==> src/rtl/load_v_arbiter_if.sv <==
// Requester-side bus of the vector-load arbiter.
//   master : requester side   (drives req_valid/req_addr/req_length)
//   slave  : arbiter side     (drives req_ready/req_tile/req_done/req_error)
// Signals (one lane per requester):
//   req_valid  request pending, held until req_ready
//   req_addr   DRAM start address, stable while req_valid
//   req_length length in elements, stable while req_valid
//   req_ready  1-cycle accept pulse (one-hot or zero)
//   req_tile   tile valid on the loader data bus this cycle
//   req_done   1-cycle completion pulse
//   req_error  qualifies req_done (zero length or tile count mismatch)
interface load_v_arbiter_if #(
  parameter int NUM_REQ    = 3,
  parameter int ADDR_WIDTH = 24,
  parameter int LEN_WIDTH  = 10
);
  logic [NUM_REQ-1:0]                 req_valid;
  logic [NUM_REQ-1:0][ADDR_WIDTH-1:0] req_addr;
  logic [NUM_REQ-1:0][LEN_WIDTH-1:0]  req_length;
  logic [NUM_REQ-1:0]                 req_ready;
  logic [NUM_REQ-1:0]                 req_tile;
  logic [NUM_REQ-1:0]                 req_done;
  logic [NUM_REQ-1:0]                 req_error;

  modport master (
    output req_valid, req_addr, req_length,
    input  req_ready, req_tile, req_done, req_error
  );

  modport slave (
    input  req_valid, req_addr, req_length,
    output req_ready, req_tile, req_done, req_error
  );
endinterface

==> src/rtl/load_v_arbiter.sv <==
// Round-robin arbiter sharing one DRAM->tile vector loader between NUM_REQ
// fetchers. One transfer is in flight at a time; tile strobes are routed back
// to the owner and the tile count is checked against ceil(length/ELEM_PER_TILE).
// Ports:
//   clk, rst      clock, synchronous active-high reset
//   bus           requester bus (slave modport)
//   ld_valid_in   1-cycle start pulse to the loader
//   ld_dram_addr  loader start address, held until the next issue
//   ld_length     loader length, held until the next issue
//   ld_tile_out   loader tile strobe
//   ld_valid_out  loader transfer-complete strobe
//   busy          arbiter not idle
//   grant_id      current or last owner
module load_v_arbiter #(
  parameter int NUM_REQ       = 3,
  parameter int ADDR_WIDTH    = 24,
  parameter int LEN_WIDTH     = 10,
  parameter int ELEM_PER_TILE = 32
) (
  input  logic                       clk,
  input  logic                       rst,
  load_v_arbiter_if.slave            bus,
  output logic                       ld_valid_in,
  output logic [ADDR_WIDTH-1:0]      ld_dram_addr,
  output logic [LEN_WIDTH-1:0]       ld_length,
  input  logic                       ld_tile_out,
  input  logic                       ld_valid_out,
  output logic                       busy,
  output logic [$clog2(NUM_REQ)-1:0] grant_id
);

  localparam int ID_W       = $clog2(NUM_REQ);
  localparam int CNT_W      = LEN_WIDTH + 1;
  localparam int TILE_SHIFT = $clog2(ELEM_PER_TILE);

  typedef enum logic [2:0] {
    S_IDLE   = 3'd0,
    S_ISSUE  = 3'd1,
    S_REJECT = 3'd2,
    S_WAIT   = 3'd3,
    S_DONE   = 3'd4
  } state_t;

  state_t              state;
  logic [ID_W-1:0]     rr_ptr;
  logic [CNT_W-1:0]    tile_cnt;
  logic [LEN_WIDTH-1:0] len_r;

  logic                win_found;
  logic [ID_W-1:0]     win_id;
  logic [ID_W-1:0]     cand;
  logic [CNT_W-1:0]    cnt_next;
  logic [CNT_W-1:0]    exp_tiles;

  function automatic logic [NUM_REQ-1:0] onehot(input logic [ID_W-1:0] id);
    onehot = {{(NUM_REQ-1){1'b0}}, 1'b1} << id;
  endfunction

  // Round-robin winner search: walk offsets from the far end so the lowest
  // offset from rr_ptr is the last one written and therefore wins.
  always_comb begin
    win_found = 1'b0;
    win_id    = '0;
    cand      = '0;
    for (int i = NUM_REQ - 1; i >= 0; i--) begin
      cand      = ID_W'((int'(rr_ptr) + i) % NUM_REQ);
      win_found = win_found | bus.req_valid[cand];
      win_id    = bus.req_valid[cand] ? cand : win_id;
    end
  end

  // Tile bookkeeping; one extra bit keeps ceil(max_len/EPT) from overflowing.
  assign cnt_next  = ld_tile_out ? (tile_cnt + CNT_W'(1)) : tile_cnt;
  assign exp_tiles = ({1'b0, len_r} + CNT_W'(ELEM_PER_TILE - 1)) >> TILE_SHIFT;

  // Tile strobes only reach the owner while its transfer is running.
  assign bus.req_tile = (state == S_WAIT && ld_tile_out) ? onehot(grant_id) : '0;
  assign busy         = (state != S_IDLE);

  // Arbitration FSM with registered handshake and loader outputs.
  always_ff @(posedge clk) begin
    if (rst) begin
      state         <= S_IDLE;
      rr_ptr        <= '0;
      tile_cnt      <= '0;
      len_r         <= '0;
      grant_id      <= '0;
      ld_valid_in   <= 1'b0;
      ld_dram_addr  <= '0;
      ld_length     <= '0;
      bus.req_ready <= '0;
      bus.req_done  <= '0;
      bus.req_error <= '0;
    end else begin
      ld_valid_in   <= 1'b0;
      bus.req_ready <= '0;
      bus.req_done  <= '0;
      bus.req_error <= '0;
      case (state)
        S_IDLE: begin
          if (win_found) begin
            grant_id      <= win_id;
            len_r         <= bus.req_length[win_id];
            bus.req_ready <= onehot(win_id);
            if (bus.req_length[win_id] == '0) begin
              state <= S_REJECT;
            end else begin
              state        <= S_ISSUE;
              ld_valid_in  <= 1'b1;
              ld_dram_addr <= bus.req_addr[win_id];
              ld_length    <= bus.req_length[win_id];
            end
          end else begin
            state <= S_IDLE;
          end
        end
        S_ISSUE: begin
          tile_cnt <= '0;
          state    <= S_WAIT;
        end
        S_REJECT: begin
          // Zero-length request: completes with error and never reaches the loader.
          bus.req_done  <= onehot(grant_id);
          bus.req_error <= onehot(grant_id);
          state         <= S_DONE;
        end
        S_WAIT: begin
          tile_cnt <= cnt_next;
          if (ld_valid_out) begin
            // A tile coinciding with valid_out is included via cnt_next.
            bus.req_done  <= onehot(grant_id);
            bus.req_error <= (cnt_next != exp_tiles) ? onehot(grant_id) : '0;
            state         <= S_DONE;
          end else begin
            state <= S_WAIT;
          end
        end
        S_DONE: begin
          rr_ptr <= (grant_id == ID_W'(NUM_REQ - 1)) ? '0 : (grant_id + ID_W'(1));
          state  <= S_IDLE;
        end
        default: begin
          state <= S_IDLE;
        end
      endcase
    end
  end

endmodule
==> src/flat_wrapper.sv <==
// flat-port wrapper written by rule: the top's interface ports become plain ports
module load_v_arbiter_flat 
#(
  parameter int NUM_REQ       = 3,
  parameter int ADDR_WIDTH    = 24,
  parameter int LEN_WIDTH     = 10,
  parameter int ELEM_PER_TILE = 32
)
  (clk, rst, ld_valid_in, ld_dram_addr, ld_length, ld_tile_out, ld_valid_out, busy, grant_id, bus_req_valid, bus_req_addr, bus_req_length, bus_req_ready, bus_req_tile, bus_req_done, bus_req_error);
  load_v_arbiter_if #(.NUM_REQ(NUM_REQ), .ADDR_WIDTH(ADDR_WIDTH), .LEN_WIDTH(LEN_WIDTH)) bus_i ();
  input  logic clk;
  input  logic rst;
  output logic ld_valid_in;
  output logic [ADDR_WIDTH-1:0] ld_dram_addr;
  output logic [LEN_WIDTH-1:0] ld_length;
  input  logic ld_tile_out;
  input  logic ld_valid_out;
  output logic busy;
  output logic [$clog2(NUM_REQ)-1:0] grant_id;
  input wire logic [$bits(bus_i.req_valid)-1:0] bus_req_valid;
  input wire logic [$bits(bus_i.req_addr)-1:0] bus_req_addr;
  input wire logic [$bits(bus_i.req_length)-1:0] bus_req_length;
  output wire logic [$bits(bus_i.req_ready)-1:0] bus_req_ready;
  output wire logic [$bits(bus_i.req_tile)-1:0] bus_req_tile;
  output wire logic [$bits(bus_i.req_done)-1:0] bus_req_done;
  output wire logic [$bits(bus_i.req_error)-1:0] bus_req_error;
  assign bus_i.req_valid = bus_req_valid;
  assign bus_i.req_addr = bus_req_addr;
  assign bus_i.req_length = bus_req_length;
  assign bus_req_ready = bus_i.req_ready;
  assign bus_req_tile = bus_i.req_tile;
  assign bus_req_done = bus_i.req_done;
  assign bus_req_error = bus_i.req_error;
  load_v_arbiter #(.NUM_REQ(NUM_REQ), .ADDR_WIDTH(ADDR_WIDTH), .LEN_WIDTH(LEN_WIDTH), .ELEM_PER_TILE(ELEM_PER_TILE)) u_core (.clk(clk), .rst(rst), .bus(bus_i), .ld_valid_in(ld_valid_in), .ld_dram_addr(ld_dram_addr), .ld_length(ld_length), .ld_tile_out(ld_tile_out), .ld_valid_out(ld_valid_out), .busy(busy), .grant_id(grant_id));
endmodule
==> config.mk <==
export PLATFORM = ihp-sg13g2
export DESIGN_NAME = load_v_arbiter_flat
export DESIGN_NICKNAME = d
export VERILOG_FILES = /design/src/rtl/load_v_arbiter_if.sv /design/src/rtl/load_v_arbiter.sv /design/src/flat_wrapper.sv
export SDC_FILE = /design/constraint.sdc
export NUM_CORES = 1
export LEC_CHECK = 0
export CORE_UTILIZATION = 53
export CTS_BUF_LIST = sg13g2_buf_16
export DETAILED_ROUTE_END_ITERATION = 10
export DONT_BUFFER_PORTS = 1
export GPL_TIMING_DRIVEN = 0
export PLACE_DENSITY = 0.7
export SYNTH_ARGS = -nofsm -noshare
export SYNTH_HDL_FRONTEND = slang
export SYNTH_SLANG_ARGS = --single-unit
==> constraint.sdc <==
create_clock -name clk -period 2.4 [get_ports clk]
set_clock_uncertainty 0.05 [all_clocks]
set_input_delay 0.12 -clock clk [delete_from_list [all_inputs] [get_ports clk]]
set_output_delay 0.12 -clock clk [all_outputs]
set_load 0.01 [all_outputs]
==> ihp-sg13g2_excerpts/config.mk <==
# From ihp-sg13g2/config.mk (excerpt)
# The design's config.mk overrides what is set with ?=.
export DONT_USE_CELLS += \
sg13g2_lgcp_1 \
sg13g2_sighold \
sg13g2_slgcp_1 \
sg13g2_dfrbp_2
export MIN_ROUTING_LAYER    ?= Metal2
export MAX_ROUTING_LAYER    ?= Metal5
==> ihp-sg13g2_excerpts/tech.lef <==
# From ihp-sg13g2/lef/sg13g2_tech.lef (excerpt)
LAYER Metal2
  TYPE ROUTING ;
  DIRECTION VERTICAL ;
  PITCH 0.48 ;
  WIDTH 0.20 ;
END Metal2
LAYER Metal3
  TYPE ROUTING ;
  DIRECTION HORIZONTAL ;
  PITCH 0.42 ;
  WIDTH 0.20 ;
END Metal3
LAYER Metal4
  TYPE ROUTING ;
  DIRECTION VERTICAL ;
  PITCH 0.48 ;
  WIDTH 0.20 ;
END Metal4
LAYER Metal5
  TYPE ROUTING ;
  DIRECTION HORIZONTAL ;
  PITCH 0.42 ;
  WIDTH 0.20 ;
END Metal5
# From ihp-sg13g2/lef/sg13g2_stdcell.lef (excerpt)
SITE CoreSite
  CLASS CORE ;
  SIZE 0.48 BY 3.78 ;
END CoreSite
==> ihp-sg13g2_excerpts/setRC.tcl <==
# From ihp-sg13g2/setRC.tcl (excerpt)
# Resistance in kohm and capacitance in pF, per um of wire. Final timing uses extracted values instead.
set_layer_rc -layer Metal2 -resistance 2.53519E-03 -capacitance 1.69121E-04
set_layer_rc -layer Metal3 -resistance 1.54329E-03 -capacitance 1.82832E-04
set_layer_rc -layer Metal4 -resistance 6.31424E-04 -capacitance 1.66454E-04
set_layer_rc -layer Metal5 -resistance 6.84051E-04 -capacitance 8.57431E-05
set_wire_rc -signal -resistance 2.07259E-03 -capacitance 1.73072E-04
set_wire_rc -clock -resistance 2.48603E-03 -capacitance 1.44812E-04
==> ihp-sg13g2_excerpts/cells.lib <==
/* Excerpt of the cell library that the flow read, with its values unchanged. Cells: for some kinds
   of gate, the type with the most instances after synthesis (run 1). It also covers part of the
   worst setup path after layout (run 1). Delay tables are given for some arcs of that path, cut to
   the rows and columns near its slews and loads. Of an arc's conditions, only those that set its
   delay on the path are kept. Everything else is left out. */
/* ihp-sg13g2/lib/sg13g2_stdcell_typ_1p20V_25C.lib */
library (sg13g2_stdcell_typ_1p20V_25C) {
  delay_model : table_lookup;
  capacitive_load_unit (1,pf);
  leakage_power_unit : "1pW";
  time_unit : "1ns";
  voltage_unit : "1V";
  nom_temperature : 25;
  nom_voltage : 1.2;
  operating_conditions (sg13g2_stdcell_typ_1p20V_25C) {
    process : 1;
    temperature : 25;
    voltage : 1.2;
  }
  lu_table_template (TIMING_DELAY_7x7ds1) {
    variable_1 : input_net_transition;
    variable_2 : total_output_net_capacitance;
  }
  cell (sg13g2_a21o_1) {
    area : 12.7008;
    pin (X) {
      direction : "output";
      function : "((A1*A2)+B1)";
      max_capacitance : 0.3;
      timing () {
        related_pin : "A1";
        timing_sense : positive_unate;
        timing_type : combinational;
        when : "!B1";
        cell_fall (TIMING_DELAY_7x7ds1) {
          index_1 ("0.0186, 0.0966, 0.174");
          index_2 ("0.001, 0.0234, 0.039");
          values ( \
            "0.0920313, 0.15567, 0.191379", \
            "0.121914, 0.18623, 0.222115", \
            "0.142003, 0.208081, 0.244239" \
          );
        }
      }
    }
    pin (A1) {
      direction : "input";
      capacitance : 0.00271758;
    }
    pin (A2) {
      direction : "input";
      capacitance : 0.00280734;
    }
    pin (B1) {
      direction : "input";
      capacitance : 0.00263163;
    }
  }
  cell (sg13g2_dfrbpq_1) {
    area : 48.9888;
    cell_leakage_power : 510.516;
    pin (Q) {
      direction : "output";
      function : "IQ";
      max_capacitance : 0.3;
      timing () {
        related_pin : "CLK";
        timing_sense : non_unate;
        timing_type : rising_edge;
        cell_fall (TIMING_DELAY_7x7ds1) {
          index_1 ("0.0186, 0.0966");
          index_2 ("0.001, 0.0234");
          values ( \
            "0.154285, 0.209118", \
            "0.191894, 0.246853" \
          );
        }
      }
    }
    pin (CLK) {
      direction : "input";
      capacitance : 0.00276968;
    }
    pin (D) {
      direction : "input";
      capacitance : 0.00141962;
    }
    pin (RESET_B) {
      direction : "input";
      capacitance : 0.00508666;
    }
    ff (IQ,IQN) {
      clear : "RESET_B'";
      clocked_on : "CLK";
      next_state : "D";
    }
  }
  cell (sg13g2_mux2_1) {
    area : 18.144;
    cell_leakage_power : 246.339;
    pin (X) {
      direction : "output";
      function : "(!S*A0)+(S*A1)";
      max_capacitance : 0.3;
      timing () {
        related_pin : "A1";
        timing_sense : positive_unate;
        timing_type : combinational;
        cell_fall (TIMING_DELAY_7x7ds1) {
          index_1 ("0.0186, 0.0966");
          index_2 ("0.0234, 0.039");
          values ( \
            "0.171768, 0.209285", \
            "0.204437, 0.242149" \
          );
        }
      }
    }
    pin (A0) {
      direction : "input";
      capacitance : 0.00278055;
    }
    pin (A1) {
      direction : "input";
      capacitance : 0.00288461;
    }
    pin (S) {
      direction : "input";
      capacitance : 0.00505031;
    }
  }
  cell (sg13g2_nor2_1) {
    area : 7.2576;
    cell_leakage_power : 82.9235;
    pin (Y) {
      direction : "output";
      function : "!(A+B)";
      max_capacitance : 0.3;
    }
    pin (A) {
      direction : "input";
      capacitance : 0.00304068;
    }
    pin (B) {
      direction : "input";
      capacitance : 0.00291906;
    }
  }
  cell (sg13g2_o21ai_1) {
    area : 9.072;
    pin (Y) {
      direction : "output";
      function : "!((A1+A2)*B1)";
      max_capacitance : 0.3;
      timing () {
        related_pin : "A2";
        timing_sense : negative_unate;
        timing_type : combinational;
        cell_rise (TIMING_DELAY_7x7ds1) {
          index_1 ("0.0186, 0.0966, 0.174, 0.3294");
          index_2 ("0.001, 0.0234");
          values ( \
            "0.0584838, 0.216364", \
            "0.0878974, 0.251992", \
            "0.108542, 0.286795", \
            "0.138326, 0.351492" \
          );
        }
      }
    }
    pin (A1) {
      direction : "input";
      capacitance : 0.00337155;
    }
    pin (A2) {
      direction : "input";
      capacitance : 0.0033406;
    }
    pin (B1) {
      direction : "input";
      capacitance : 0.00320963;
    }
  }
  cell (sg13g2_or4_1) {
    area : 14.5152;
    pin (X) {
      direction : "output";
      function : "(A+B+C+D)";
      max_capacitance : 0.3;
      timing () {
        related_pin : "A";
        timing_sense : positive_unate;
        timing_type : combinational;
        cell_fall (TIMING_DELAY_7x7ds1) {
          index_1 ("0.0966, 0.174");
          index_2 ("0.001, 0.0234");
          values ( \
            "0.21251, 0.299456", \
            "0.231399, 0.318971" \
          );
        }
      }
    }
    pin (A) {
      direction : "input";
      capacitance : 0.00258785;
    }
    pin (B) {
      direction : "input";
      capacitance : 0.00249715;
    }
    pin (C) {
      direction : "input";
      capacitance : 0.00246439;
    }
    pin (D) {
      direction : "input";
      capacitance : 0.00238229;
    }
  }
}
# Cells and area after synthesis (run 1), for the excerpt's cell types
# synth_cells_by_type
lib_cell	n	total_area_um2
dfrbpq_1	72	3527.2
nor2_1	69	500.8
mux2_1	44	798.3
o21ai_1	40	362.9
a21o_1	7	88.9
or4_1	5	72.6
types not in the excerpt (24)	356	3279.3
total	593	8630.0

# Cell delays on the worst setup path of the routed design (run 1)
# With extracted wires. A load is pins plus wire; the timer also models wire resistance, so a delay can differ from the table's value at that load.
# layout_launch
path_type	reg2reg
launch_clock_arrival_ns	0.2109
# layout_arcs
lib_cell	arc	edges	input_wire_delay_ns	input_slew_ns	load_pF	cell_delay_ns
dfrbpq_1	CLK to Q	rise to fall	0.0000	0.0243	0.0197	0.2026
a21o_1	A1 to X	fall to fall	0.0002	0.0682	0.0044	0.1208
a221oi_1	B1 to Y	fall to rise	0.0000	0.0306	0.0144	0.2195
buf_4	A to X	rise to rise	0.0003	0.2372	0.0099	0.1677
buf_4	A to X	rise to rise	0.0001	0.0378	0.0636	0.1314
mux2_1	S to X	rise to fall	0.0015	0.0779	0.0055	0.1772
mux2_1	A1 to X	fall to fall	0.0001	0.0405	0.0266	0.1882
or4_1	A to X	fall to fall	0.0005	0.0995	0.0036	0.2231
buf_1	A to X	fall to fall	0.0000	0.0433	0.0365	0.1475
buf_1	A to X	fall to fall	0.0010	0.1185	0.0165	0.1304
buf_1	A to X	fall to fall	0.0002	0.0610	0.0417	0.1672
o21ai_1	A2 to Y	fall to rise	0.0007	0.1340	0.0050	0.1288
nand3_1	A to Y	rise to fall	0.0000	0.0997	0.0063	0.1050
# layout_capture
t_arrival_ns	2.3251
required_time_ns	2.4246
slack_ns	0.0994

==> out/qor.yml, run 1 <==
outcome: "finished with violations"
violations: "max-fanout violations"
fp.dieArea_um2: 26400
power_mw: 4.45
crit_fanout: 8
min_period_ps: 2300
drv_fanout: 1
final.setup.tns_ps: 0
cts_sinks: 72
drtIter0Drc: 369
endpoint_kind: "flip-flop"
yosys_warnings: 1
cp-start-kind: "flip-flop"
grtUsagemetal2_pct: 30.2
antenna_found_initial: 0
cts_made_buffers: 17
grt_max_degree: 17
cts_root_buffer: "buf_16"
antennaDiodeCount: 0
ys_top_cells_by_area: "dfrbpq_1 41%, mux2_1 9.3%, nor2b_1 6.1%, nor2_1 5.8%, o21ai_1 4.2%"
use_metal3_pct: 16.0
postSynthRegisterBits: 72
cts_tree: "built"
place_area_um2: 9420
max_freq_mhz: 435
relSlewSlack_pct: 90.2
gr-usage-metal4_pct: 0.642
clk_latency_ps: 210
avgSynthCellArea_um2: 14.6
synth_area_um2: 8630
io_pins: 159
h-tree-depth: 4
synth_seq_area_share_pct: 40.9
rsz0062_at_grt: "true"
fin_crit_sh_pct: 95.9
fin_nets: 837
drtAntennaViolNets: 0
setup_viol: 0
synthFlopType: "dfrbpq_1"
hold_ws_ps: 54.9
synthTopCellsByCount: "72 x dfrbpq_1, 69 x nor2_1, 58 x nor2b_1, 44 x mux2_1, 41 x buf_1"
overflow: 0
track_usage_pct: 11.3
coreArea_um2: 15900
dpl.hpwl_um: 17700
hold_class: "in -> reg"
grt_pass1_wl_um: 33400
clockBufferDepth: 2
final-max-slew-violation-count: 0
synth_cell_types: 30
synth_cells: 593
fp.dieW_um: 163
netlist.top_cell.by_area: "dfrbpq_1"
post_route_cells_drive_above_1_share_pct: 5.59
arrival_ps: 2330
num_rows: 33
top_usage_layer: "Metal2"
wirelength_um: 22100
max_cap_violations: 0
fin_area_um2: 10300
hold_buffers: 0
grt_pass1_vias: 4749
nWellTaps: 0
die_h_um: 163
yosysTopAreaCellShare_pct: 40.9
cp.required_ps: 2420
ir_worst_vdd_mv: 4.01
path_clk_slew_ps: 20
fillers: 829
min_from: "ld_valid_out"
portBuffers: 0
globalplace.congestion: 0.658
wl_per_cell_um: 30.1
route.detailed.drc: 0
worst_slew_pin_slew_ps: 246
cp-startpoint: "u_core.rr_ptr[1]"
initial_core_util_pct: 54.4
p_leak_nw: 401
synthToLayoutAreaGrowth_pct: 19.7
first_pass_iters: 5
via_per_inst: 6.57
cellPowerDensity_nw_per_um2: 431
crit_type: "reg -> reg"
hold_viol: 0
reg2reg_from: "u_core.rr_ptr[1]"
via_count: 4825
yosysMostFrequentCell: "dfrbpq_1"
kinds of logic (layout without fill, tap and decap cells):
| logic type | Yosys count | count (layout) | share of synthesized area (%) |
|---|---|---|---|
| simple gates | 291 | 291 | 30.0 |
| compound gates | 114 | 114 | 13.3 |
| flops | 72 | 72 | 40.9 |
| buf+inv | 67 | 137 | 5.74 |
| mux | 44 | 44 | 9.25 |
| xor+xnor | 4 | 4 | 0.673 |
| other cells | 1 | 72 | 0.0841 |
metal layers:
metal	part of all wire [%]	vias up	routed length, um
Metal1	-	2363	-
Metal2	55	2272	12200
Metal3	41	190	8960
Metal4	4.3	0	955
Metal5	0	-	0
final cells by class:
cell class / count / area, um2 / area share (%)
Clock inverter: 8 / 43.5 / 0.422
Buffer: 47 / 385 / 3.72
Inverter: 19 / 103 / 1.00
Timing Repair Buffer: 46 / 367 / 3.55
Sequential cell: 72 / 3530 / 34.2
Multi-Input combinational cell: 453 / 4610 / 44.6
Tie cell: 72 / 523 / 5.06
Clock buffer: 17 / 771 / 7.47
what timing repair did:
item	in CTS	in global routing
setup endpoints to repair	37	19
setup buffers	7	0
pin swaps	4	1
gates resized for setup	7	9
final timing paths:
path	end	slack, ps	cells past startpoint
max	u_core.ld_dram_addr[18]	100	12
min	u_core.state[1]	50	3
max reg2reg	u_core.ld_dram_addr[18]	100	12
min reg2reg	u_core.len_r[3]	260	2
per-stage QoR:
step                      std cells  setup WS, ps  util (%)
after floorplan                 664           679         -
after detailed placement        702          -492      59.4
after global routing            734         -1.77      65.1
after CTS                       734          23.2      65.0
after global placement          664           202      57.6
final                           734          99.5      65.1
worst max-delay path, stage by stage, from the launching register on:
cell and delay, ps:
dfrbpq_1 200, a21o_1 120, a221oi_1 220, buf_4 170, buf_4 130, mux2_1 180, mux2_1 190, or4_1 220
buf_1 150, buf_1 130, buf_1 170, o21ai_1 130, nand3_1 110
registers in the layout (all words and copies together) (netlist names):
signal / flops
u_core.grant_id: 2
u_core.len_r: 10
u_core.tile_cnt: 11
u_core.bus.req_done: 3
u_core.bus.req_ready: 3
u_core.ld_dram_addr: 24
u_core.rr_ptr: 2
u_core.state: 3
u_core.ld_valid_in: 1
u_core.bus.req_error: 3
u_core.ld_length: 10
power breakdown:
| group | internal [mW] | total [mW] | switching [mW] |
|---|---|---|---|
| registers | 1.96 | 2.13 | 0.170 |
| clock network | 1.03 | 1.47 | 0.436 |
| logic | 0.356 | 0.854 | 0.498 |
placed cells by master, fill, tap and decap left out, drive strengths merged:
| master | n |
|---|---|
| or3 | 3 |
| and3 | 2 |
| nand2 | 31 |
| and4 | 2 |
| nor2b | 58 |
| tiehi | 72 |
| xor2 | 2 |
| mux2 | 44 |
| nand4 | 26 |
| xnor2 | 2 |
| a21oi | 30 |
| nor2 | 69 |
| or2 | 3 |
| dfrbpq | 72 |
| nand2b | 6 |
| nor3 | 39 |
| a21o | 7 |
| buf | 110 |
| and2 | 10 |
| a22oi | 30 |
| o21ai | 40 |
| or4 | 5 |
| a221oi | 7 |
| nor4 | 5 |
| inv | 27 |
| nand3 | 32 |
Power figures use the tool's default switching activity.
==> run 2, diff against run 1 <==
--- a/config.mk
+++ b/config.mk
@@ -5,12 +5,13 @@
 export SDC_FILE = /design/constraint.sdc
 export NUM_CORES = 1
 export LEC_CHECK = 0
+export CORE_ASPECT_RATIO = 1.4
 export CORE_UTILIZATION = 53
 export CTS_BUF_LIST = sg13g2_buf_16
 export DETAILED_ROUTE_END_ITERATION = 10
 export DONT_BUFFER_PORTS = 1
 export GPL_TIMING_DRIVEN = 0
-export PLACE_DENSITY = 0.7
+export PLACE_DENSITY = 0.81
 export SYNTH_ARGS = -nofsm -noshare
 export SYNTH_HDL_FRONTEND = slang
 export SYNTH_SLANG_ARGS = --single-unit
==> constraint.sdc (replaced) <==
create_clock -name clk -period 3 [get_ports clk]
set_clock_uncertainty 0.05 [all_clocks]
set_input_delay 0.15 -clock clk [delete_from_list [all_inputs] [get_ports clk]]
set_output_delay 0.15 -clock clk [all_outputs]
set_load 0.01 [all_outputs]
==> out/qor.yml, run 2 (same netlist as run 1, synthesis figures left out) <==
outcome: "finished with violations"
violations: "max-fanout violations"
via_per_inst: 6.71
largest_reg_flops: 24
route.detailed.drc: 0
fp.dieW_um: 143
drtIter0Drc: 453
cts_resized: 0
worst_slew_pin_slew_ps: 425
grt_pass1_vias: 4638
hold_class: "in -> reg"
initial_core_util_pct: 54.5
dp_cells: 702
max_cap_violations: 0
fp.dieArea_um2: 26600
path_clk_slew_ps: 20
portBuffers: 0
path_delay_family: "buffers and inverters"
coreArea_um2: 15900
num_rows: 39
cts_root_buffer: "buf_16"
fin_area_um2: 10200
clockBufferDepth: 2
post_route_cells_drive_above_1_share_pct: 3.57
max_stage_delay_ps: 400
h-tree-depth: 4
die_h_um: 186
path_cells: "a21o_1, a221oi_1, buf_4, buf_1, mux2_1, mux2_1, nor4_2, nand3_1, buf_2, buf_1, a221oi_1"
synthToLayoutAreaGrowth_pct: 18.7
slowest_stage: "nor4_2"
rsz0062_at_grt: "false"
endpoint_kind: "flip-flop"
via_count: 4882
grt_pass1_wl_um: 32700
nWellTaps: 0
cts_made_buffers: 17
final.setup.tns_ps: 0
arrival_ps: 2480
crit_type: "reg -> reg"
fin_cells: 728
final-max-slew-violation-count: 0
relSlewSlack_pct: 83.0
cts_sinks: 72
track_usage_pct: 11.1
globalplace.congestion: 0.626
post_cts.repair.setup_buffers: 0
cp.buffers_inverters: 4
max_freq_mhz: 406
ir_worst_vdd_mv: 5.02
setup_viol: 0
cts_tree: "built"
power_mw: 3.52
p_leak_nw: 407
fin_nets: 831
wirelength_um: 21800
antenna_found_initial: 0
grt_max_degree: 17
fin_crit_sh_pct: 82.1
drtAntennaViolNets: 0
rrSetupSlack_ps: 540
first_pass_iters: 5
cp.required_ps: 3010
final_common_cell: "buf_1"
crit_fanout: 8
biggestRegsByFlops: "u_core.ld_dram_addr: 24 flops, u_core.tile_cnt: 11 flops"
fillers: 816
hold_viol: 0
hold_buffers: 0
wl_per_cell_um: 29.9
cellPowerDensity_nw_per_um2: 344
place_area_um2: 9420
overflow: 0
min_period_ps: 2460
dpl.hpwl_um: 18000
antennaDiodeCount: 0
io_pins: 159
cp-start-kind: "flip-flop"
layout_common_cells: "80 x buf_1, 72 x dfrbpq_1, 72 x tiehi"
largest-register: "u_core.ld_dram_addr"
clk_latency_ps: 210
drv_fanout: 1
==> run 2: final timing paths <==
path | start | end | depth (start not counted)
setup / recovery | u_core.rr_ptr[1] | u_core.ld_length[0] | 11
setup reg to reg | u_core.rr_ptr[1] | u_core.ld_length[0] | 11
hold reg to reg | u_core.len_r[4] | u_core.len_r[4] | 2
hold / removal | ld_valid_out | u_core.state[1] | 3
==> run 2: layer usage <==
| layer | wire [um] | GRT usage [%] |
|---|---|---|
| Metal4 | 1850 | 1.05 |
| Metal3 | 8030 | 14.3 |
| Metal2 | 11900 | 31.0 |
| Metal5 | 42 | 0 |
==> run 2: power by group <==
| group | switching [mW] | total, mW | internal (mW) |
|---|---|---|---|
| logic | 0.388 | 0.668 | 0.279 |
| registers | 0.135 | 1.70 | 1.57 |
| clock network | 0.328 | 1.15 | 0.824 |
==> run 2: cell type report <==
type	instances	area, um2	share of cell area (%)
multi-input combinational	453	4600	44.9
sequential	72	3530	34.4
clock buffer	17	771	7.53
tie	72	523	5.10
buffer	48	392	3.83
timing repair buffer	39	283	2.76
inverter	19	103	1.01
clock inverter	8	43.5	0.425
==> run 2: worst min-delay path: stages <==
cell and delay, ps:
nand2_1 40, nand3_1 60, o21ai_1 50
==> run 2: metrics by stage <==
step / util (%) / setup WS [ps] / hold WS (ps)
after global placement: 57.7 / 945 / 245
after CTS: 64.6 / 523 / 69.5
final: 64.6 / 536 / 79.5
after detailed placement: 59.4 / 555 / 261
after global routing: 64.6 / 306 / 76.2
after floorplan: - / 1280 / 236
==> run 3, diff against run 2 <==
--- a/config.mk
+++ b/config.mk
@@ -5,6 +5,7 @@
 export SDC_FILE = /design/constraint.sdc
 export NUM_CORES = 1
 export LEC_CHECK = 0
+export ABC_AREA = 1
 export CORE_ASPECT_RATIO = 1.4
 export CORE_UTILIZATION = 53
 export CTS_BUF_LIST = sg13g2_buf_16
==> constraint.sdc (replaced) <==
create_clock -name clk -period 2.55 [get_ports clk]
set_clock_uncertainty 0.05 [all_clocks]
set_input_delay 0.1275 -clock clk [delete_from_list [all_inputs] [get_ports clk]]
set_output_delay 0.1275 -clock clk [all_outputs]
set_load 0.01 [all_outputs]
==> out/qor.yml, run 3 <==
via_count: 4243
antenna_found_initial: 0
min_from: "ld_valid_out"
drv_fanout: 1
clk_latency_ps: 210
ir_worst_vdd_mv: 6.34
top_usage_layer: "Metal2"
fin_nets: 835
path_clk_slew_ps: 20
arrival_ps: 2330
via_per_inst: 5.80
track_usage_pct: 10.7
cts_tree: "built"
cp.required_ps: 2600
reg2reg_from: "u_core.rr_ptr[1]"
hold_viol: 0
globalplace.congestion: 0.648
fin_crit_sh_pct: 89.6
worst_slew_pin_slew_ps: 283
grt_max_degree: 17
portBuffers: 0
wirelength_um: 19300
min_to: "u_core.state[1]"
initial_core_util_pct: 53.9
num_rows: 38
fp.dieArea_um2: 25000
whs_path_depth: 2
cp-start-kind: "flip-flop"
cp.buffers_inverters: 7
yosys_warnings: 1
post_route_cells_drive_above_1_share_pct: 7.38
fin_area_um2: 9630
max_cap_violations: 0
gr-usage-metal4_pct: 1.29
clkPwrFrac_pct: 35.1
drtIter0Drc: 303
overflow: 0
io_pins: 159
cts_sinks: 72
netlist.top_cell.by_area: "dfrbpq_1"
outcome: "finished with violations"
max_freq_mhz: 437
synth_cell_types: 29
route.detailed.drc: 0
synth_area_um2: 8000
min_period_ps: 2290
biggestRegsByFlops: "u_core.ld_dram_addr: 24 flops, u_core.tile_cnt: 11 flops"
synthTopCellsByCount: "111 x nand2_1, 72 x dfrbpq_1, 67 x inv_1, 64 x o21ai_1, 48 x a21oi_1"
seqPwrFrac_pct: 47.7
yosysMostFrequentCell: "nand2_1"
final_common_cell: "nand2_1"
grt_pass1_wl_um: 29000
final-max-slew-violation-count: 0
reg2regPathDepth: 21
internal_power_mw: 2.97
path_delay_family: "simple AND/OR/NAND/NOR gates"
slowest_stage: "dfrbpq_1"
endpoint_kind: "flip-flop"
path_cells: "inv_2, nor2_2, nand2_2, inv_1, a21oi_1, and2_1, nand2_1, nand2_2, buf_8, buf_1, a21oi_1, a21oi_1, nor2_1, nand3_1, buf_4, nand2_2, buf_8, buf_1, nand2_1, nand2_1, nor2b_1"
relSlewSlack_pct: 88.7
h-tree-depth: 4
clockBufferDepth: 2
synth_cells: 596
synthToLayoutAreaGrowth_pct: 20.4
violations: "max-fanout violations"
crit_type: "reg -> reg"
avgSynthCellArea_um2: 13.4
p_comb_share_pct: 17.2
use_metal3_pct: 15.0
synth_seq_area_share_pct: 44.1
drtAntennaViolNets: 0
setup_viol: 0
antennaDiodeCount: 0
layout_common_cells: "111 x nand2_1, 75 x inv_1, 72 x dfrbpq_1, 72 x tiehi, 64 x o21ai_1"
nWellTaps: 0
cellPowerDensity_nw_per_um2: 401
p_sw_share_pct: 23.0
first_pass_iters: 4
yosysTopAreaCellShare_pct: 44.1
crit_fanout: 8
dpl.hpwl_um: 16300
coreArea_um2: 14800
max_stage_delay_ps: 240
largest_reg_flops: 24
grtUsagemetal2_pct: 28.1
wl_per_cell_um: 26.3
rrSetupSlack_ps: 260
synthFlopType: "dfrbpq_1"
postSynthRegisterBits: 72
switching_power_uw: 887
place_area_um2: 8740
cts_made_buffers: 17
ys_top_cells_by_area: "dfrbpq_1 44%, nand2_1 10%, o21ai_1 7.3%, a21oi_1 5.4%, nand3_1 4.9%"
hold_class: "in -> reg"
hold_ws_ps: 65.1
cts_root_buffer: "buf_16"
grt_pass1_vias: 4066
p_leak_nw: 380
fp.dieW_um: 139
timing.rr.end: "u_core.ld_dram_addr[18]"
largest-register: "u_core.ld_dram_addr"
die_h_um: 180
run 3: worst max path at each step:
stage,from,endpoint,cells past startpoint
2_1_floorplan,u_core.rr_ptr[1],u_core.ld_length[2],18
3_3_place_gp,u_core.rr_ptr[1],u_core.ld_length[6],16
3_5_place_dp,u_core.rr_ptr[1],u_core.ld_dram_addr[16],20
4_1_cts,u_core.rr_ptr[1],u_core.ld_length[2],20
5_1_grt,u_core.rr_ptr[1],u_core.ld_length[2],21
6_report,u_core.rr_ptr[1],u_core.ld_dram_addr[18],21
run 3: repair_timing:
action / 4_1_cts / 5_1_grt
setup endpoints to repair: 0 / 25
hold buffers: 0 / 0
gates resized for setup: 0 / 3
setup buffers: 0 / 8
run 3: through the flow:
step	setup TNS [ps]	cells	total power, mW	util [%]	setup WS [ps]
finish	0	732	3.86	64.9	264
global route	-24.1	732	4.02	64.9	-13.4
CTS	0	724	3.86	64.5	99.5
detailed placement	0	699	2.50	59.0	131
global placement	0	667	2.44	57.4	619
floorplan	0	667	2.30	-	897
run 3: metal layers:
layer	routed length, um	vias up
Metal1	-	2147
Metal2	10000	1898
Metal3	7740	196
Metal4	1490	2
Metal5	15	-
run 3: layout make-up:
class                           instances  area, um2
Fill cell                             783       5200
Multi-Input combinational cell        419       3710
Sequential cell                        72       3530
Clock buffer                           17        771
Tie cell                               72        523
Inverter                               70        394
Buffer                                 34        365
Timing Repair Buffer                   40        294
Clock inverter                          8       43.5
run 3: cell families (layout without fill, tap and decap cells):
| family | after synthesis | after routing | synth area share [%] |
|---|---|---|---|
| AND/OR/NAND/NOR | 280 | 280 | 28.9 |
| AO/OA/AOI/OAI | 119 | 119 | 13.8 |
| buffers and inverters | 104 | 169 | 9.49 |
| flip-flops | 72 | 72 | 44.1 |
| XOR/XNOR | 20 | 20 | 3.63 |
| other | 1 | 72 | 0.0908 |
run 3: power groups by stage:
stage	combinational, mW	sequential, mW	clock, mW
2_1_floorplan	0.481	1.81	0
3_3_place_gp	0.588	1.85	0
3_5_place_dp	0.646	1.86	0
4_1_cts	0.649	1.84	1.37
5_1_grt	0.744	1.85	1.42
6_report	0.663	1.84	1.36
run 3: worst register-to-register path, stage delays in order (launching register included):
cell      delay [ps]
dfrbpq_1         240
inv_2             70
nor2_2            60
nand2_2           60
inv_1             60
a21oi_1           50
and2_1           100
nand2_1           60
nand2_2          130
buf_8            120
buf_1            150
a21oi_1          100
a21oi_1          110
nor2_1            80
nand3_1           90
buf_4            110
nand2_2           90
buf_8            110
buf_1            150
nand2_1           90
nand2_1           40
nor2b_1           30
